==> src/rtl/alu_mc.sv <==
// alu_mc: multi-cycle EX-stage ALU with a valid/ready handshake.
// Single-cycle ops register their result on the accept edge.
// Multiply uses shift-add and divide/remainder uses restoring division.
// Both iterative ops produce one bit per cycle over WIDTH cycles.
module alu_mc #(
    parameter int WIDTH = 32,
    parameter bit MD_EN = 1'b1
) (
    input  logic             clk,
    input  logic             clrn,
    input  logic             in_valid,
    output logic             in_ready,
    input  logic [WIDTH-1:0] a,
    input  logic [WIDTH-1:0] b,
    input  logic [3:0]       aluc,
    output logic             out_valid,
    input  logic             out_ready,
    output logic [WIDTH-1:0] s,
    output logic             z,
    output logic             v,
    output logic             dz
);

    localparam int SHW = $clog2(WIDTH);
    localparam int CW  = $clog2(WIDTH + 1);

    localparam logic [3:0] OP_ADD  = 4'b0000;
    localparam logic [3:0] OP_SUB  = 4'b1000;
    localparam logic [3:0] OP_AND  = 4'b0111;
    localparam logic [3:0] OP_OR   = 4'b0110;
    localparam logic [3:0] OP_XOR  = 4'b0100;
    localparam logic [3:0] OP_PASS = 4'b0010;
    localparam logic [3:0] OP_SLL  = 4'b0001;
    localparam logic [3:0] OP_SRL  = 4'b0101;
    localparam logic [3:0] OP_SRA  = 4'b1101;
    localparam logic [3:0] OP_HAM  = 4'b1111;
    localparam logic [3:0] OP_MUL  = 4'b1001;
    localparam logic [3:0] OP_DIVU = 4'b1010;
    localparam logic [3:0] OP_REMU = 4'b1110;

    typedef enum logic [1:0] {IDLE, BUSY, DONE} state_t;

    state_t state, state_n;

    // Iteration registers: acc is product / partial remainder,
    // opa is multiplicand / dividend-then-quotient, opb is multiplier / divisor.
    logic [WIDTH-1:0] acc, opa, opb;
    logic [3:0]       opc;
    logic [CW-1:0]    cnt;

    logic [WIDTH-1:0] acc_n, opa_n, opb_n, md_res;
    logic [WIDTH:0]   sh, trial;

    logic [WIDTH-1:0] sc_s;
    logic             sc_v, sc_dz;
    logic [WIDTH-1:0] b_eff, sum;
    logic signed [WIDTH-1:0] a_s;
    logic [SHW-1:0]   shamt;
    logic             is_md, b_zero, go_busy, accept, last_iter;

    function automatic logic [WIDTH-1:0] popcount(input logic [WIDTH-1:0] x);
        logic [WIDTH-1:0] n;
        n = '0;
        for (int i = 0; i < WIDTH; i++) begin
            n = n + {{(WIDTH-1){1'b0}}, x[i]};
        end
        return n;
    endfunction

    assign a_s       = a;
    assign shamt     = b[SHW-1:0];
    assign b_zero    = (b == '0);
    assign is_md     = MD_EN && ((aluc == OP_MUL) || (aluc == OP_DIVU) || (aluc == OP_REMU));
    // Divide/remainder by zero resolves immediately and never enters BUSY.
    assign go_busy   = is_md && ((aluc == OP_MUL) || !b_zero);
    assign accept    = in_valid && (state == IDLE);
    assign last_iter = (cnt == CW'(WIDTH - 1));

    // Single-cycle result, overflow and divide-by-zero from the live inputs.
    always_comb begin
        b_eff = (aluc == OP_SUB) ? (~b + WIDTH'(1)) : b;
        sum   = a + b_eff;
        sc_s  = '0;
        sc_v  = 1'b0;
        sc_dz = 1'b0;
        case (aluc)
            OP_ADD, OP_SUB: begin
                sc_s = sum;
                sc_v = (a[WIDTH-1] == b_eff[WIDTH-1]) && (sum[WIDTH-1] != a[WIDTH-1]);
            end
            OP_AND:  sc_s = a & b;
            OP_OR:   sc_s = a | b;
            OP_XOR:  sc_s = a ^ b;
            OP_PASS: sc_s = b;
            OP_SLL:  sc_s = a << shamt;
            OP_SRL:  sc_s = a >> shamt;
            OP_SRA:  sc_s = a_s >>> shamt;
            OP_HAM:  sc_s = popcount(a ^ b);
            OP_DIVU: begin
                if (MD_EN && b_zero) begin
                    sc_s  = '1;
                    sc_dz = 1'b1;
                end
            end
            OP_REMU: begin
                if (MD_EN && b_zero) begin
                    sc_s  = a;
                    sc_dz = 1'b1;
                end
            end
            default: sc_s = '0;
        endcase
    end

    // One shift-add or restoring-division step on the iteration registers.
    always_comb begin
        acc_n = acc;
        opa_n = opa;
        opb_n = opb;
        sh    = {acc, opa[WIDTH-1]};
        trial = sh - {1'b0, opb};
        if (opc == OP_MUL) begin
            acc_n = acc + (opb[0] ? opa : '0);
            opa_n = opa << 1;
            opb_n = opb >> 1;
        end else if (!trial[WIDTH]) begin
            acc_n = trial[WIDTH-1:0];
            opa_n = {opa[WIDTH-2:0], 1'b1};
        end else begin
            acc_n = sh[WIDTH-1:0];
            opa_n = {opa[WIDTH-2:0], 1'b0};
        end
        case (opc)
            OP_MUL:  md_res = acc_n;
            OP_DIVU: md_res = opa_n;
            default: md_res = acc_n;
        endcase
    end

    // State register.
    always_ff @(posedge clk) begin
        if (!clrn) state <= IDLE;
        else       state <= state_n;
    end

    // Next-state logic.
    always_comb begin
        state_n = state;
        case (state)
            IDLE:    if (accept) state_n = go_busy ? BUSY : DONE;
            BUSY:    if (last_iter) state_n = DONE;
            DONE:    if (out_ready) state_n = IDLE;
            default: state_n = IDLE;
        endcase
    end

    // Handshake outputs follow the state directly.
    always_comb begin
        in_ready  = (state == IDLE);
        out_valid = (state == DONE);
    end

    // Operand capture, iteration and result/flag registers.
    always_ff @(posedge clk) begin
        if (!clrn) begin
            acc <= '0;
            opa <= '0;
            opb <= '0;
            opc <= '0;
            cnt <= '0;
            s   <= '0;
            z   <= 1'b0;
            v   <= 1'b0;
            dz  <= 1'b0;
        end else if (state == IDLE) begin
            if (accept && go_busy) begin
                acc <= '0;
                opa <= a;
                opb <= b;
                opc <= aluc;
                cnt <= '0;
            end else if (accept) begin
                s  <= sc_s;
                z  <= (sc_s == '0);
                v  <= sc_v;
                dz <= sc_dz;
            end
        end else if (state == BUSY) begin
            acc <= acc_n;
            opa <= opa_n;
            opb <= opb_n;
            cnt <= cnt + CW'(1);
            if (last_iter) begin
                s  <= md_res;
                z  <= (md_res == '0);
                v  <= 1'b0;
                dz <= 1'b0;
            end
        end
    end

endmodule

==> config.mk <==
export PLATFORM = ihp-sg13g2
export DESIGN_NAME = alu_mc
export DESIGN_NICKNAME = d
export VERILOG_FILES = /design/src/rtl/alu_mc.sv
export SDC_FILE = /design/constraint.sdc
export NUM_CORES = 1
export LEC_CHECK = 0
export CAP_MARGIN = 20
export CORE_MARGIN = 20
export CORE_UTILIZATION = 50
export DETAILED_ROUTE_END_ITERATION = 10
export DONT_BUFFER_PORTS = 1
export HOLD_SLACK_MARGIN = 0.08
export PLACE_DENSITY = 0.68
export SLEW_MARGIN = 0
export SYNTH_ARGS = -nofsm -noshare
export SYNTH_HDL_FRONTEND = slang
export SYNTH_SLANG_ARGS = --single-unit
==> constraint.sdc <==
create_clock -name clk -period 9.1 [get_ports clk]
set_clock_uncertainty 0.2 [all_clocks]
set_input_delay 1.82 -clock clk [delete_from_list [all_inputs] [get_ports clk]]
set_output_delay 1.82 -clock clk [all_outputs]
set_load 0.03 [all_outputs]
==> ihp-sg13g2_excerpts/config.mk <==
# Some lines of ihp-sg13g2/config.mk
# A value set with ?= is a default, which the design's own settings replace.
export DONT_USE_CELLS += \
sg13g2_lgcp_1 \
sg13g2_sighold \
sg13g2_slgcp_1 \
sg13g2_dfrbp_2
export CORE_MARGIN ?= 17.5
export PLACE_DENSITY ?= 0.65
export MIN_ROUTING_LAYER    ?= Metal2
export MAX_ROUTING_LAYER    ?= Metal5
==> ihp-sg13g2_excerpts/tech.lef <==
# Some lines of ihp-sg13g2/lef/sg13g2_tech.lef
LAYER Metal1
  TYPE ROUTING ;
  DIRECTION HORIZONTAL ;
  PITCH 0.42 ;
  WIDTH 0.16 ;
END Metal1
LAYER Metal2
  TYPE ROUTING ;
  DIRECTION VERTICAL ;
  PITCH 0.48 ;
  WIDTH 0.20 ;
END Metal2
LAYER Metal3
  TYPE ROUTING ;
  DIRECTION HORIZONTAL ;
  PITCH 0.42 ;
  WIDTH 0.20 ;
END Metal3
LAYER Metal4
  TYPE ROUTING ;
  DIRECTION VERTICAL ;
  PITCH 0.48 ;
  WIDTH 0.20 ;
END Metal4
LAYER Metal5
  TYPE ROUTING ;
  DIRECTION HORIZONTAL ;
  PITCH 0.42 ;
  WIDTH 0.20 ;
END Metal5
# Some lines of ihp-sg13g2/lef/sg13g2_stdcell.lef
SITE CoreSite
  CLASS CORE ;
  SIZE 0.48 BY 3.78 ;
END CoreSite
==> ihp-sg13g2_excerpts/setRC.tcl <==
# Some lines of ihp-sg13g2/setRC.tcl
# kohm/um and pF/um, for estimates until the routed wires are extracted.
set_layer_rc -layer Metal2 -resistance 2.53519E-03 -capacitance 1.69121E-04
set_layer_rc -layer Metal3 -resistance 1.54329E-03 -capacitance 1.82832E-04
set_layer_rc -layer Metal4 -resistance 6.31424E-04 -capacitance 1.66454E-04
set_layer_rc -layer Metal5 -resistance 6.84051E-04 -capacitance 8.57431E-05
set_wire_rc -signal -resistance 2.07259E-03 -capacitance 1.73072E-04
set_wire_rc -clock -resistance 2.48603E-03 -capacitance 1.44812E-04
==> ihp-sg13g2_excerpts/cells.lib <==
/* Parts of the Liberty data used for synthesis and timing (excerpt, values as in the source). It
   holds, for a selection of cell families, the type with the most total area after synthesis (run
   1). Some cells of the worst setup path after layout (run 1) are included. Delay tables are given
   for some arcs of that path, cut to the rows and columns near its slews and loads. Where several
   tables fit an arc's edges, the slowest sets its delay; tables that set no delay on this path are
   left out. The other tables are samples, cut to their first index points. Other cells, attributes
   and tables are omitted. */
/* ihp-sg13g2/lib/sg13g2_stdcell_typ_1p20V_25C.lib */
library (sg13g2_stdcell_typ_1p20V_25C) {
  delay_model : table_lookup;
  capacitive_load_unit (1,pf);
  leakage_power_unit : "1pW";
  time_unit : "1ns";
  voltage_unit : "1V";
  input_threshold_pct_fall : 50;
  input_threshold_pct_rise : 50;
  nom_temperature : 25;
  nom_voltage : 1.2;
  output_threshold_pct_fall : 50;
  output_threshold_pct_rise : 50;
  slew_lower_threshold_pct_fall : 20;
  slew_lower_threshold_pct_rise : 20;
  slew_upper_threshold_pct_fall : 80;
  slew_upper_threshold_pct_rise : 80;
  operating_conditions (sg13g2_stdcell_typ_1p20V_25C) {
    process : 1;
    temperature : 25;
    voltage : 1.2;
  }
  power_lut_template (POWER_7x7ds1) {
    variable_1 : input_transition_time;
    variable_2 : total_output_net_capacitance;
  }
  lu_table_template (TIMING_DELAY_7x7ds1) {
    variable_1 : input_net_transition;
    variable_2 : total_output_net_capacitance;
  }
  power_lut_template (passive_POWER_7x1ds1) {
    variable_1 : input_transition_time;
  }
  cell (sg13g2_a21oi_1) {
    area : 9.072;
    cell_leakage_power : 114.477;
    pin (Y) {
      direction : "output";
      function : "!((A1*A2)+B1)";
      max_capacitance : 0.3;
      timing () {
        related_pin : "B1";
        timing_sense : negative_unate;
        timing_type : combinational;
        when : "(A1 * !A2)";
        cell_rise (TIMING_DELAY_7x7ds1) {
          index_1 ("0.0186, 0.0966, 0.174");
          index_2 ("0.001, 0.0234, 0.039");
          values ( \
            "0.0442518, 0.177882, 0.26846", \
            "0.0714742, 0.213119, 0.303945", \
            "0.0880628, 0.246723, 0.338496" \
          );
        }
      }
      internal_power () {
        related_pin : "B1";
        rise_power (POWER_7x7ds1) {
          index_1 ("0.0186, 0.0966, 0.174");
          index_2 ("0.001, 0.0234");
          values ( \
            "0.00220478, 0.00264468", \
            "0.00214634, 0.00240001", \
            "0.00229774, 0.00232475" \
          );
        }
      }
    }
    pin (A1) {
      direction : "input";
      capacitance : 0.00301392;
      rise_capacitance : 0.00298592;
      fall_capacitance : 0.00304192;
    }
    pin (A2) {
      direction : "input";
      capacitance : 0.00304949;
      rise_capacitance : 0.00309582;
      fall_capacitance : 0.00300316;
    }
    pin (B1) {
      direction : "input";
      capacitance : 0.00287829;
      rise_capacitance : 0.0029488;
      fall_capacitance : 0.00280779;
    }
  }
  cell (sg13g2_buf_1) {
    area : 7.2576;
    cell_leakage_power : 110.317;
    pin (X) {
      direction : "output";
      function : "A";
      max_capacitance : 0.3;
      timing () {
        related_pin : "A";
        timing_sense : positive_unate;
        timing_type : combinational;
        cell_rise (TIMING_DELAY_7x7ds1) {
          index_1 ("0.0186, 0.0966, 0.174, 0.3294, 0.6408, 1.263");
          index_2 ("0.001, 0.0234, 0.039, 0.0648");
          values ( \
            "0.0497009, 0.115315, 0.158891, 0.230819", \
            "0.0829743, 0.149228, 0.192875, 0.26469", \
            "0.103788, 0.170779, 0.214343, 0.286279", \
            "0.132908, 0.202704, 0.246186, 0.317797", \
            "0.172056, 0.249008, 0.292117, 0.363637", \
            "0.224761, 0.315172, 0.358203, 0.429152" \
          );
        }
      }
    }
    pin (A) {
      direction : "input";
      capacitance : 0.00226339;
      rise_capacitance : 0.00229273;
      fall_capacitance : 0.00223405;
    }
  }
  cell (sg13g2_dfrbpq_1) {
    area : 48.9888;
    cell_leakage_power : 510.516;
    pin (Q) {
      direction : "output";
      function : "IQ";
      max_capacitance : 0.3;
    }
    pin (CLK) {
      direction : "input";
      capacitance : 0.00276968;
      rise_capacitance : 0.00296935;
      fall_capacitance : 0.00253673;
      internal_power () {
        rise_power (passive_POWER_7x1ds1) {
          index_1 ("0.0186, 0.0966");
          values ( \
            "0.0110468, 0.0106605" \
          );
        }
      }
    }
    pin (D) {
      direction : "input";
      capacitance : 0.00141962;
      rise_capacitance : 0.00140953;
      fall_capacitance : 0.00142972;
    }
    pin (RESET_B) {
      direction : "input";
      capacitance : 0.00508666;
      rise_capacitance : 0.00509659;
      fall_capacitance : 0.00507838;
    }
    ff (IQ,IQN) {
      clear : "RESET_B'";
      clocked_on : "CLK";
      next_state : "D";
    }
  }
  cell (sg13g2_nand2_1) {
    area : 7.2576;
    pin (Y) {
      direction : "output";
      function : "!(A*B)";
      max_capacitance : 0.3;
      timing () {
        related_pin : "B";
        timing_sense : negative_unate;
        timing_type : combinational;
        cell_rise (TIMING_DELAY_7x7ds1) {
          index_1 ("0.0186, 0.0966");
          index_2 ("0.001, 0.0234, 0.039");
          values ( \
            "0.0264791, 0.090237, 0.133536", \
            "0.0522366, 0.133473, 0.178013" \
          );
        }
      }
    }
    pin (A) {
      direction : "input";
      capacitance : 0.00288593;
      rise_capacitance : 0.00292764;
      fall_capacitance : 0.00284422;
    }
    pin (B) {
      direction : "input";
      capacitance : 0.00297812;
      rise_capacitance : 0.00309603;
      fall_capacitance : 0.0028602;
    }
  }
  cell (sg13g2_nor2_1) {
    area : 7.2576;
    cell_leakage_power : 82.9235;
    pin (Y) {
      direction : "output";
      function : "!(A+B)";
      max_capacitance : 0.3;
    }
    pin (A) {
      direction : "input";
      capacitance : 0.00304068;
      rise_capacitance : 0.00301218;
      fall_capacitance : 0.00306918;
    }
    pin (B) {
      direction : "input";
      capacitance : 0.00291906;
      rise_capacitance : 0.00299277;
      fall_capacitance : 0.00284534;
    }
  }
  cell (sg13g2_nor3_1) {
    area : 9.072;
    pin (Y) {
      direction : "output";
      function : "!(A+B+C)";
      max_capacitance : 0.3;
      timing () {
        related_pin : "C";
        timing_sense : negative_unate;
        timing_type : combinational;
        cell_rise (TIMING_DELAY_7x7ds1) {
          index_1 ("0.0966, 0.174");
          index_2 ("0.001, 0.0234, 0.039, 0.0648");
          values ( \
            "0.079928, 0.28532, 0.42247, 0.648649", \
            "0.0963977, 0.315647, 0.452484, 0.678887" \
          );
        }
      }
    }
    pin (A) {
      direction : "input";
      capacitance : 0.00301098;
      rise_capacitance : 0.00297013;
      fall_capacitance : 0.00305182;
    }
    pin (B) {
      direction : "input";
      capacitance : 0.00302226;
      rise_capacitance : 0.00301265;
      fall_capacitance : 0.00303188;
    }
    pin (C) {
      direction : "input";
      capacitance : 0.00289876;
      rise_capacitance : 0.00297618;
      fall_capacitance : 0.00282134;
    }
  }
  cell (sg13g2_o21ai_1) {
    area : 9.072;
    pin (Y) {
      direction : "output";
      function : "!((A1+A2)*B1)";
      max_capacitance : 0.3;
      timing () {
        related_pin : "B1";
        timing_sense : negative_unate;
        timing_type : combinational;
        when : "(!A1 * A2)";
        cell_rise (TIMING_DELAY_7x7ds1) {
          index_1 ("0.174, 0.3294, 0.6408");
          index_2 ("0.039, 0.0648");
          values ( \
            "0.241251, 0.329751", \
            "0.311932, 0.411152", \
            "0.421662, 0.547293" \
          );
        }
      }
    }
    pin (A1) {
      direction : "input";
      capacitance : 0.00337155;
      rise_capacitance : 0.00346418;
      fall_capacitance : 0.00327892;
    }
    pin (A2) {
      direction : "input";
      capacitance : 0.0033406;
      rise_capacitance : 0.00352754;
      fall_capacitance : 0.00315366;
    }
    pin (B1) {
      direction : "input";
      capacitance : 0.00320963;
      rise_capacitance : 0.00329962;
      fall_capacitance : 0.00311964;
    }
  }
}
# Word level (Yosys, flattened, before mapping)
# Cells that the tools add are included.
dict set report totals {
  regBits 143
  wordCells 149
  inputBits 72
  out_inout_bits 37
}
dict set report op_classes {
  shift 3
  n_eq_ne 24
  n_mux 49
  n_reduce_logical 23
  bitwise_logic 4
  addsub 36
}
# operator count
set op_table {}
lappend op_table {{32-bit two-way mux} 22}
lappend op_table {{32-bit one-hot mux with 11 select lines} 1}
lappend op_table {{32-bit logical NOT} 3}
lappend op_table {{32-bit adder} 2}
lappend op_table {{33-bit by 32-bit subtractor with 33-bit output} 1}
lappend op_table {{31-bit by 1-bit adder with 32-bit output} 1}
lappend op_table {{32-bit by 1-bit adder with 32-bit output, second input constant} 1}
lappend op_table {{32-bit AND} 1}
lappend op_table {{4-bit == test, second input constant} 8}
lappend op_table {{32-bit inverter} 1}
lappend op_table {{32-bit OR} 1}
lappend op_table {{32-bit by 5-bit << shifter with 32-bit output} 1}
lappend op_table {{32-bit by 5-bit right shift with 32-bit output} 1}
lappend op_table {{32-bit by 5-bit >>> shifter with 32-bit output} 1}
lappend op_table {{32-bit XOR} 1}
lappend op_table {{30-bit by 1-bit adder with 31-bit output} 1}
lappend op_table {{29-bit by 1-bit adder with 30-bit output} 1}
lappend op_table {{28-bit by 1-bit adder with 29-bit output} 1}
lappend op_table {{27-bit by 1-bit adder with 28-bit output} 1}
lappend op_table {{26-bit by 1-bit adder with 27-bit output} 1}
lappend op_table {{25-bit by 1-bit adder with 26-bit output} 1}
lappend op_table {{24-bit by 1-bit adder with 25-bit output} 1}
lappend op_table {{23-bit by 1-bit adder with 24-bit output} 1}
lappend op_table {{22-bit by 1-bit adder with 23-bit output} 1}
lappend op_table {{46 further kinds} 84}

# Longest topological paths before layout
# Gate-level depths: netlist (run 1).
dict set report depth {
  word_depth 37
  depth_mapped 26
  ltp_nobuf 18
}

# Least setup slack after synthesis (run 1)
# OpenSTA, ideal clock, no wires.
dict set report synth_timing {
  kind {input to register}
  from {input port b[23]}
  to {register z}
  stages 22
  setup_slack_ns 4.215
  t_arrival_ns 4.564
  setup_time_ns 0.121
  n_path_buf 4
  required_time_ns 8.779
  cell_sequence {buf_1 xor2_1 xor2_1 xor2_1 xnor2_1 xnor2_1 buf_1 xnor2_1 xnor2_1 buf_8 xnor2_1 o21ai_1 nand4_1 o21ai_1 a21o_1 buf_4 a21oi_1 o21ai_1 nand3_1 nor4_2 nand4_1 nand3_1}
}
dict set report synth_between {
  elab_chain_cells 15
  word_cells_on_any_way 30
  classes_between {11 x add/sub; 1 x eq/ne; 7 x mux; 4 x bitwise; 7 x reduce/logical}
}
# element line_no
set synth_rtl {}
lappend synth_rtl {{start: declaration} 14} ;# input logic [WIDTH-1:0] b,
lappend synth_rtl {{32-bit XOR} {93, 98}}
lappend synth_rtl {{23-bit by 1-bit adder with 24-bit output} 65} ;# n = n + {{(WIDTH-1){1'b0}}, x[i]};
lappend synth_rtl {{24-bit by 1-bit adder with 25-bit output} 65}
lappend synth_rtl {{25-bit by 1-bit adder with 26-bit output} 65}
lappend synth_rtl {{26-bit by 1-bit adder with 27-bit output} 65}
lappend synth_rtl {{27-bit by 1-bit adder with 28-bit output} 65}
lappend synth_rtl {{28-bit by 1-bit adder with 29-bit output} 65}
lappend synth_rtl {{29-bit by 1-bit adder with 30-bit output} 65}
lappend synth_rtl {{30-bit by 1-bit adder with 31-bit output} 65}
lappend synth_rtl {{31-bit by 1-bit adder with 32-bit output} 65}
lappend synth_rtl {{32-bit one-hot mux with 11 select lines} 86} ;# case (aluc)
lappend synth_rtl {{32-bit logical NOT} 184} ;# z <= (sc_s == '0);
lappend synth_rtl {{1-bit two-way mux} 182} ;# end else if (accept) begin
lappend synth_rtl {{1-bit two-way mux} 176} ;# if (accept && go_busy) begin
lappend synth_rtl {{1-bit two-way mux} 175} ;# end else if (state == IDLE) begin
lappend synth_rtl {{end signal: assignment} 184}
lappend synth_rtl {{end signal: assignment} 195} ;# z <= (md_res == '0);
lappend synth_rtl {{end: declaration} 19} ;# output logic z,
# Several ways; a longest one is shown, not always the timed one. The select of a mux whose other input is x is not followed.
# A chain may end at the register's enable or synchronous reset.

# Worst setup path in the final report (run 1)
dict set report layout_timing {
  from {input port b[3]}
  to {register opb[9]}
}
dict set report layout_between {
  elab_chain_cells 7
}
# element line_no
set layout_rtl {}
lappend layout_rtl {{32-bit logical NOT} 72} ;# assign b_zero = (b == '0);
lappend layout_rtl {{1-bit logical NOT} 75} ;# assign go_busy = is_md && ((aluc == OP_MUL) || !b_zero);
lappend layout_rtl {{1-bit logical OR} 75}
lappend layout_rtl {{1-bit logical AND} 75}
lappend layout_rtl {{1-bit logical AND} 176}
lappend layout_rtl {{2-bit by 1-bit != test with 1-bit output (no line)} --}
lappend layout_rtl {{3-bit AND reduction (no line)} --}
lappend layout_rtl {{end signal: assignment} 191} ;# opb <= opb_n;
lappend layout_rtl {{end: declaration} 47} ;# logic [WIDTH-1:0] acc, opa, opb;
# Every way passes these cells.

# Cells and area after synthesis (run 1), for the excerpt's cell types
# cell count area_um2
set synth_cell_usage {}
lappend synth_cell_usage {dfrbpq_1 143 7005.4}
lappend synth_cell_usage {a21oi_1 386 3501.8}
lappend synth_cell_usage {nor2_1 462 3353.0}
lappend synth_cell_usage {buf_1 433 3142.5}
lappend synth_cell_usage {nand2_1 396 2874.0}
lappend synth_cell_usage {o21ai_1 313 2839.5}
lappend synth_cell_usage {nor3_1 139 1261.0}
lappend synth_cell_usage {{types not in the excerpt (29)} 1510 18317.2}
lappend synth_cell_usage {total 3782 42294.5}

# Slew, load and delay along the final worst setup path (run 1)
# With extracted wires. A load is pins plus wire; the timer also models wire resistance, so a delay can differ from the table's value at that load.
dict set report layout_launch {
  kind {input to register}
  port_arrival_ns 1.8200
}
# cell arc edges input_wire_delay_ns input_transition_ns fanout load_cap_pF cell_delay_ns t_out_ns
set layout_path_arcs {}
lappend layout_path_arcs {nor4_2 A->Y fall->rise 0.0109 0.0218 6 0.0311 0.2928 2.1237}
lappend layout_path_arcs {nand3_1 B->Y rise->fall 0.0004 0.3079 7 0.0408 0.4130 2.5371}
lappend layout_path_arcs {or4_1 B->X fall->fall 0.0009 0.3654 6 0.0462 0.4136 2.9516}
lappend layout_path_arcs {nor4_2 C->Y fall->rise 0.0024 0.1719 5 0.0236 0.2712 3.2252}
lappend layout_path_arcs {nand3b_1 B->Y rise->fall 0.0004 0.2552 2 0.0083 0.1669 3.3925}
lappend layout_path_arcs {nor3_1 C->Y fall->rise 0.0000 0.1213 6 0.0242 0.3020 3.6945}
lappend layout_path_arcs {a21oi_1 A1->Y rise->fall 0.0003 0.3285 2 0.0122 0.1915 3.8863}
lappend layout_path_arcs {o21ai_1 A2->Y fall->rise 0.0002 0.1383 3 0.0125 0.1869 4.0734}
lappend layout_path_arcs {inv_1 A->Y rise->fall 0.0001 0.1637 2 0.0073 0.0766 4.1502}
lappend layout_path_arcs {nand2_1 B->Y fall->rise 0.0000 0.0531 2 0.0122 0.0736 4.2238}
lappend layout_path_arcs {a21oi_1 A2->Y rise->fall 0.0002 0.0659 6 0.0408 0.2319 4.4559}
lappend layout_path_arcs {o21ai_1 B1->Y fall->rise 0.0008 0.2509 7 0.0441 0.2945 4.7512}
lappend layout_path_arcs {buf_1 A->X rise->rise 0.0011 0.4532 6 0.0250 0.2252 4.9776}
lappend layout_path_arcs {buf_1 A->X rise->rise 0.0005 0.1110 7 0.0264 0.1617 5.1397}
lappend layout_path_arcs {buf_1 A->X rise->rise 0.0002 0.1141 7 0.0271 0.1644 5.3042}
lappend layout_path_arcs {buf_1 A->X rise->rise 0.0003 0.1168 6 0.0237 0.1556 5.4601}
lappend layout_path_arcs {a21oi_1 B1->Y rise->fall 0.0003 0.1033 1 0.0034 0.0534 5.5138}
lappend layout_path_arcs {a21oi_1 B1->Y fall->rise 0.0000 0.0527 1 0.0040 0.0745 5.5883}
lappend layout_path_arcs {nor2_1 B->Y rise->fall 0.0000 0.0638 1 0.0019 0.0369 5.6252}
dict set report layout_capture {
  t_arrival_ns 5.6252
  required_time_ns 9.0674
  setup_slack_ns 3.4421
}

==> flow_summary.toml, run 1 <==
[sta]
rsz0062_at_grt = "no"
maxSlewViolCount = 0
min_period_over_period_pct = 62.2
finalSetupViolCount = 0
hold_viol = 0
fmax_mhz = 177
slew_headroom_pct = 61.6
drv_fanout = 1
finalSetupTns_ps = 0
tightest_slew_ps = 962
finalCriticalPeriod_ps = 5660

[worst_setup_path]
path_buf_inv = 5
max_stage_delay_ps = 410
path_delay_family = "simple AND/OR/NAND/NOR gates"
startpoint_type = "input port"
critPathSlowestCell = "nand3_1"
worstSetupPathType = "input port to register"
r2r_end = "z$_SDFFE_PN0P_"
r2r_start = "opb[11]$_SDFFE_PN0P_"
critPathArrivalTime_ps = 5630
path_cells = "nor4_2 > nand3_1 > or4_1 > nor4_2 > nand3b_1 > nor3_1 > a21oi_1 > o21ai_1 > inv_1 > nand2_1 > a21oi_1 > o21ai_1 > buf_1 > buf_1 > buf_1 > buf_1 > a21oi_1 > a21oi_1 > nor2_1"
r2r_slack_ps = 3630
ff2ff_path_depth = 19
crit_required_ps = 9070
crit_path_end_kind = "register"
critPathMaxFanout = 86

[cts]
clock-root-buffer = "buf_16"
htree_levels = 5
clk_latency_ps = 300
clockBufferDepth = 3
clock-sinks = 143
cts-hold-fix-buffers = 0
cts_made_buffers = 49
cts_tree = "done"
cts_setup_buffers = 0
postCtsResizedCells = 0
path_clk_slew_ps = 20

[route]
wl_per_cell_um = 33.9
antenna_left = 0
drt_iter0_drc = 2519
wl_um = 126000
dr_total_vias = 27371
drt_first_pass_iters = 5
drc = 0
via_per_inst = 7.35

[synthesis]
yosysSeqAreaShare_pct = 16.6
synth_cells = 3782
yosysWarnings = 1
avgSynthCellArea_um2 = 11.2
synth-seq-cells = 143
yosysUniqueCellTypes = 36
synth_area_um2 = 42300

[floorplanning]
ios = 109
dieWidth_um = 331
row_count = 76
core-area_um2 = 83400
n_tap_cell = 0
fp.dieArea_um2 = 109000
die_y_um = 331
start_util_pct = 50.7

[global_routing]
antenna_found_initial = 0
globalRoute.totalOverflow = 0
grt_use_total_pct = 14.7
grt_max_degree = 87
grt_pass1_vias = 24686
grt_pass1_wl_um = 185000

[placed_design]
gp_congestion = 0.552
dp_hpwl_um = 101000
portBuffers = 0

[pwr]
p_comb_share_pct = 41.2
power_leakage_uw = 2.64
power_density_nw_per_um2 = 79.3
p_seq_share_pct = 27.4
power.internal_uw = 2210
ir_worst_vdd_uv = 3970
p_switching_uw = 1230
switching_share_pct = 35.6
clkPwrFrac_pct = 31.4

[final_layout]
layout_commonest_cell = "nor2_1"
layout_common_cells = "462 x nor2_1, 396 x nand2_1, 386 x a21oi_1"
post-route-util_pct = 52.0
final_nets = 3783
drive_above_1_share_pct = 1.80
area_growth_pct = 2.65
n_antenna_cell = 0

[hold_path]
worstHoldStart = "opc[2]$_SDFFE_PN0P_"
min_to = "opc[2]$_SDFFE_PN0P_"
hold_path.class = "register to register"
hold_depth = 2

[job]
drv_cap = 0

[status]
violations = "max-fanout violations"
status = "finished, violations left"
how the worst max path moves through the flow:
stage	cells after the start	end	startpoint	slack, ps
global route	18	opb[11]$_SDFFE_PN0P_	b[3]	3140
CTS	18	z$_SDFFE_PN0P_	b[3]	3500
finish	19	opb[9]$_SDFFE_PN0P_	b[3]	3440
detailed placement	18	z$_SDFFE_PN0P_	b[3]	3180
global placement	20	z$_SDFFE_PN0P_	aluc[0]	3200
floorplan	22	z$_SDFFE_PN0P_	b[23]	4210
power by group through the flow:
| stage | Clock [uW] | Combinational, uW | Sequential, uW |
|---|---|---|---|
| floorplan | 0 | 1160 | 921 |
| global placement | 0 | 1360 | 950 |
| detailed placement | 0 | 1370 | 951 |
| CTS | 1080 | 1380 | 945 |
| global route | 1110 | 1530 | 949 |
| finish | 1080 | 1420 | 944 |
registers in the layout (all words and copies together), names as in the netlist:
register  count
acc          32
opa          32
opb          32
s            32
cnt           6
opc           4
state         2
dz            1
v             1
z             1
logic make-up (layout without fill, tap and decap cells):
group | after synthesis | after routing | share of synthesized area, %
buffers and inverters | 621 | 421 | 10.8
xor gates and xnor gates | 244 | 244 | 8.37
AOI/OAI and AO/OA | 972 | 972 | 23.0
other | 1 | 143 | 0.0172
muxes | 167 | 167 | 7.78
and+or+nand+nor | 1634 | 1634 | 33.4
DFF | 143 | 143 | 16.6
routing by layer:
metal	global-route usage [%]	up-vias	routed length [um]
Metal1	-	12815	-
Metal2	35.3	12907	57400
Metal3	23.0	1623	55400
Metal4	1.68	26	13300
Metal5	0	-	238
per-stage QoR:
step,cells,setup slack (ps),hold WS (ps),cell area (um2),total power [uW]
2_1_floorplan,3924,4210,89.3,43300,2080
3_3_place_gp,3660,3200,102,41100,2320
3_5_place_dp,3660,3180,106,41100,2320
4_1_cts,3724,3500,113,43400,3400
5_1_grt,3724,3140,135,43400,3590
6_report,3724,3440,119,43400,3440
area by class of cell:
type / count / area, um2
inverter: 123 / 670
timing repair buffer: 234 / 1700
clock inverter: 15 / 81.6
tie: 143 / 1040
fill: 5161 / 40000
multi-input combinational: 3017 / 30700
clock buffer: 49 / 2220
sequential: 143 / 7010
worst min-delay path, delay by kind of cell, from the launching register on:
kind	cells	cell delay [ps]
DFF	1	180
AOI/OAI and AO/OA	1	50
and+or+nand+nor	1	50
synthesized netlist by cell type (all sizes together):
| cell type | instances | area share [%] |
|---|---|---|
| nand2b | 77 | 1.7 |
| nand4 | 59 | 1.5 |
| nor2b | 65 | 1.4 |
| o21ai | 313 | 6.7 |
| and4 | 19 | 0.65 |
| nor3 | 143 | 3.1 |
| or4 | 18 | 0.62 |
| mux4 | 13 | 1.2 |
| or2 | 46 | 0.99 |
| xor2 | 75 | 2.6 |
| a21o | 61 | 1.8 |
| inv | 123 | 1.6 |
| a221oi | 87 | 3.0 |
| nand3 | 121 | 2.6 |
| buf | 498 | 9.2 |
| xnor2 | 169 | 5.8 |
| dfrbpq | 143 | 17 |
| and3 | 27 | 0.81 |
| a21oi | 388 | 8.3 |
| nand3b | 33 | 0.99 |
| a22oi | 123 | 3.2 |
| and2 | 76 | 1.6 |
| nor4 | 63 | 1.8 |
| tiehi | 1 | 0.017 |
| or3 | 26 | 0.78 |
| nor2 | 462 | 7.9 |
| nand2 | 399 | 6.9 |
| mux2 | 154 | 6.6 |
Note: power is estimated with default switching activity, not from simulation.
==> inputs of run 2 (changes only) <==
clock period = 5.9 ns   (was 9.1 ns; I/O delays follow)
==> run 2 against run 1 <==
  * The flow still finishes with violations (max-fanout violations)
  * First-iteration DRC count rose by 3.9%
  * Register-to-register slack got worse by 2600 ps
  * Final area rose by 0.11%
  * Non-clock buffer count rose by 6
  * Die area did not move
  * Clock power rose by 55%
  * Largest cell class unchanged
  * Highest routed layer unchanged
==> flow_summary.toml, run 2 (same netlist as run 1, synthesis figures left out) <==
[status]
status = "finished, violations left"
violations = "max-fanout violations"

[hold_path]
hold_path.class = "register to register"
min_to = "acc[26]$_SDFFE_PN0P_"
hold_depth = 2
worstHoldStart = "acc[26]$_SDFFE_PN0P_"

[cts]
clock-sinks = 143
cts_tree = "done"
cts_made_buffers = 49
cts_setup_buffers = 0
clk_latency_ps = 310
clockBufferDepth = 3
postCtsResizedCells = 0
htree_levels = 5
path_clk_slew_ps = 20
cts-hold-fix-buffers = 0
clock-root-buffer = "buf_16"

[pwr]
switching_share_pct = 35.3
p_comb_share_pct = 41.0
power_density_nw_per_um2 = 122
ir_worst_vdd_uv = 5020
power.internal_uw = 3420
p_seq_share_pct = 27.5
power_leakage_uw = 2.64
p_switching_uw = 1870
clkPwrFrac_pct = 31.5

[final_layout]
drive_above_1_share_pct = 1.85
area_growth_pct = 2.76
post-route-util_pct = 52.1
n_antenna_cell = 0
final_nets = 3789
layout_commonest_cell = "nor2_1"
layout_common_cells = "462 x nor2_1, 396 x nand2_1, 386 x a21oi_1"

[sta]
min_period_over_period_pct = 85.9
fmax_mhz = 197
drv_fanout = 1
slew_headroom_pct = 67.1
tightest_slew_ps = 826
finalSetupViolCount = 0
rsz0062_at_grt = "no"
finalCriticalPeriod_ps = 5070
maxSlewViolCount = 0
hold_viol = 0
finalSetupTns_ps = 0

[floorplanning]
ios = 109
die_y_um = 331
dieWidth_um = 331
core-area_um2 = 83400
start_util_pct = 50.7
n_tap_cell = 0
row_count = 76
fp.dieArea_um2 = 109000

[placed_design]
dp_hpwl_um = 101000
gp_congestion = 0.570
portBuffers = 0

[route]
wl_um = 126000
wl_per_cell_um = 33.9
dr_total_vias = 27257
drt_first_pass_iters = 8
drc = 0
drt_iter0_drc = 2616
via_per_inst = 7.31
antenna_left = 0

[global_routing]
grt_use_total_pct = 14.6
grt_pass1_vias = 24550
globalRoute.totalOverflow = 0
grt_pass1_wl_um = 184000
grt_max_degree = 87
antenna_found_initial = 0

[worst_setup_path]
crit_required_ps = 5890
path_cells = "nor4_2 > nand3_1 > or4_1 > nor4_2 > nand3b_1 > nor3_1 > a21oi_1 > o21ai_1 > inv_1 > nand2_1 > a21oi_1 > o21ai_1 > buf_1 > buf_1 > buf_1 > a21oi_1 > a21oi_1 > nor2_1"
worstSetupPathType = "input port to register"
max_stage_delay_ps = 430
crit_top_cell = "a21oi_1"
r2r_end = "z$_SDFFE_PN0P_"
crit_path_end_kind = "register"
critPathMaxFanout = 86
critPathArrivalTime_ps = 5060
startpoint = "b[3]"
startpoint_type = "input port"
r2r_start = "opb[11]$_SDFFE_PN0P_"
ff2ff_path_depth = 20
r2r_slack_ps = 1030
critPathSlowestCell = "nand3_1"

[job]
drv_cap = 0
## run 2: critical path: cells and delay by family
| family | cells | cell delay, ps |
|---|---|---|
| AOI/OAI and AO/OA | 6 | 940 |
| buffers and inverters | 4 | 750 |
| and+or+nand+nor | 8 | 2160 |
## run 2: metal layers
layer   vias up  wire, um  global-route usage [%]
Metal5        -       603                  0.0851
Metal4       70     13300                    1.45
Metal3     1634     54600                    22.6
Metal2    12712     57800                    35.9
Metal1    12841         -                       -
## run 2: worst max path at each step
stage | endpoint | slack (ps) | cells after the start
floorplan | z$_SDFFE_PN0P_ | 1650 | 22
global placement | z$_SDFFE_PN0P_ | 860 | 18
detailed placement | z$_SDFFE_PN0P_ | 700 | 19
CTS | opb[28]$_SDFFE_PN0P_ | 1020 | 18
global route | opb[18]$_SDFFE_PN0P_ | 690 | 18
finish | opb[28]$_SDFFE_PN0P_ | 830 | 18
## run 2: final cells by class
cell class / instances / area, um2
flip-flops and latches: 143 / 7010
tie cells: 143 / 1040
clock inverters: 15 / 81.6
repair buffers: 240 / 1750
inverters: 123 / 670
multi-input cells: 3017 / 30700
fillers: 5168 / 40000
clock buffers: 49 / 2220
## run 2: power groups by stage
stage	Clock, uW	Combinational (uW)	Sequential (uW)
detailed placement	0	2100	1460
global route	1720	2340	1460
CTS	1670	2110	1450
finish	1670	2170	1450
floorplan	0	1790	1420
global placement	0	2090	1460
## run 2: through the flow
stage	setup WS (ps)	power (uW)	area, um2	cells	hold WS [ps]
finish	830	5290	43500	3730	111
CTS	1020	5230	43500	3730	111
floorplan	1650	3210	43300	3924	89.3
detailed placement	704	3570	41200	3666	104
global placement	858	3550	41200	3666	98.5
global route	692	5520	43500	3730	126
==> inputs of run 3 (changes only) <==
PLACE_DENSITY = 0.75   (was 0.68)
REMOVE_ABC_BUFFERS = 1   (was unset)
==> run 3 against run 2 <==
  * The run still ends with max-fanout violations unresolved
  * Final area about the same
  * Final cell count increased by 0.13%
  * Global-route usage decreased by 0.68 points
  * Worst setup slack got worse by 30 ps
  * Worst hold slack improved by 17 ps
  * Sequential power about the same
  * Non-clock buffer count increased by 5
  * Die area unchanged
  * Clock power about the same
==> flow_summary.toml, run 3 (same netlist as run 1, synthesis figures left out) <==
[status]
status = "finished, violations left"
violations = "max-fanout violations"

[cts]
cts_tree = "done"
clock-sinks = 143
clockBufferDepth = 3
path_clk_slew_ps = 20
postCtsResizedCells = 0
clk_latency_ps = 300
cts_made_buffers = 49
clock-root-buffer = "buf_16"
cts-hold-fix-buffers = 0
htree_levels = 5
cts_setup_buffers = 0

[route]
wl_metal3_um = 53800
metal2Wirelength_um = 53300
dr_total_vias = 27432
drt_first_pass_iters = 6
via_per_inst = 7.34
antenna_left = 0
wl_per_cell_um = 32.4
wl_metal4_um = 13500
wl_um = 121000
drc = 0
drt_iter0_drc = 2790

[sta]
drv_fanout = 1
finalCriticalPeriod_ps = 5100
setup_slack_ps = 800
hold_viol = 0
rsz0062_at_grt = "no"
hold_slack_ps = 128
finalSetupViolCount = 0
tightest_slew_ps = 946
finalSetupTns_ps = 0
slew_headroom_pct = 62.3
maxSlewViolCount = 0
min_period_over_period_pct = 86.4
fmax_mhz = 196

[global_routing]
grt_pass1_vias = 24332
globalRoute.totalOverflow = 0
metal2_usage_pct = 33.8
grt-busiest-layer = "Metal2"
antenna_found_initial = 0
metal4_usage_pct = 1.15
grt_use_total_pct = 14.0
grt_max_degree = 87
grtUsagemetal3_pct = 22.2
grt_pass1_wl_um = 178000

[placed_design]
dp_hpwl_um = 96200
gp_congestion = 0.548
dpl.cell_count = 3671
dp_slack_ps = 642
portBuffers = 0

[final_layout]
n_antenna_cell = 0
final_nets = 3794
layout_common_cells = "462 x nor2_1, 396 x nand2_1, 386 x a21oi_1"
layout_commonest_cell = "nor2_1"
stdcell_count = 3735
area_growth_pct = 2.86
drive_above_1_share_pct = 1.90

[floorplanning]
core-area_um2 = 83400
fp.dieArea_um2 = 109000
row_count = 76
die_y_um = 331
start_util_pct = 50.7
n_tap_cell = 0
dieWidth_um = 331
ios = 109

[hold_path]
hold_path.class = "register to register"
hold_depth = 2

[pwr]
power_leakage_uw = 2.65
clkPwrFrac_pct = 31.7
p_seq_share_pct = 27.9
switching_share_pct = 34.5
power_density_nw_per_um2 = 120
ir_worst_vdd_uv = 6170
power.internal_uw = 3420
p_comb_share_pct = 40.4
p_switching_uw = 1800

[worst_setup_path]
ff2ff_path_depth = 21
crit_required_ps = 5870
critPathArrivalTime_ps = 5070
worstSetupPathType = "input port to register"
critPathMaxFanout = 53
startpoint_type = "input port"
crit_path_end_kind = "register"

[job]
drv_cap = 0
[run 3: layer usage]
metal / up-vias / share of wire, %
Metal2: 12661 / 44
Metal1: 12871 / -
Metal4: 47 / 11
Metal3: 1853 / 44
Metal5: - / 0.27
[run 3: critical path: stages]
cell and delay, ps:
nor3_2 230, buf_1 200, buf_1 200, a21oi_1 100
a221oi_1 300, and3_1 210, a22oi_1 90, a221oi_1 300
o21ai_1 280, nor4_2 220, or3_1 240, a22oi_1 180
a22oi_1 230, nor4_1 120, nor4_2 230, nand2_2 90
xnor2_1 120, a221oi_1 290, nand4_1 160, nand3_1 70
[run 3: final timing paths]
| kind | startpoint | endpoint | slack, ps |
|---|---|---|---|
| worst max-delay path | aluc[0] | z$_SDFFE_PN0P_ | 800 |
| worst min register to register | opc[2]$_SDFFE_PN0P_ | opc[2]$_SDFFE_PN0P_ | 130 |
| worst min-delay path | opc[2]$_SDFFE_PN0P_ | opc[2]$_SDFFE_PN0P_ | 130 |
| worst max register to register | acc[9]$_SDFFE_PN0P_ | z$_SDFFE_PN0P_ | 1260 |
[run 3: per-stage QoR]
stage | utilization (%) | area, um2 | power (uW)
final | 52.2 | 43500 | 5220
after global routing | 52.2 | 43500 | 5440
after CTS | 52.2 | 43500 | 5160
after detailed placement | 49.4 | 41200 | 3500
after global placement | 49.4 | 41200 | 3470
after floorplan | - | 39400 | 3000
[run 3: power by group through the flow]
stage,Sequential (uW),Clock [uW],Combinational (uW)
after global routing,1460,1700,2270
after detailed placement,1460,0,2030
after global placement,1460,0,2010
after floorplan,1450,0,1550
after CTS,1460,1650,2050
final,1450,1660,2110
[run 3: layout make-up]
type	count	area (um2)
clock buffer	49	2220
clock inverter	15	81.6
fill	5074	39900
inverter	123	670
multi-input combinational	3017	30700
sequential	143	7010
tie	143	1040
timing repair buffer	245	1790
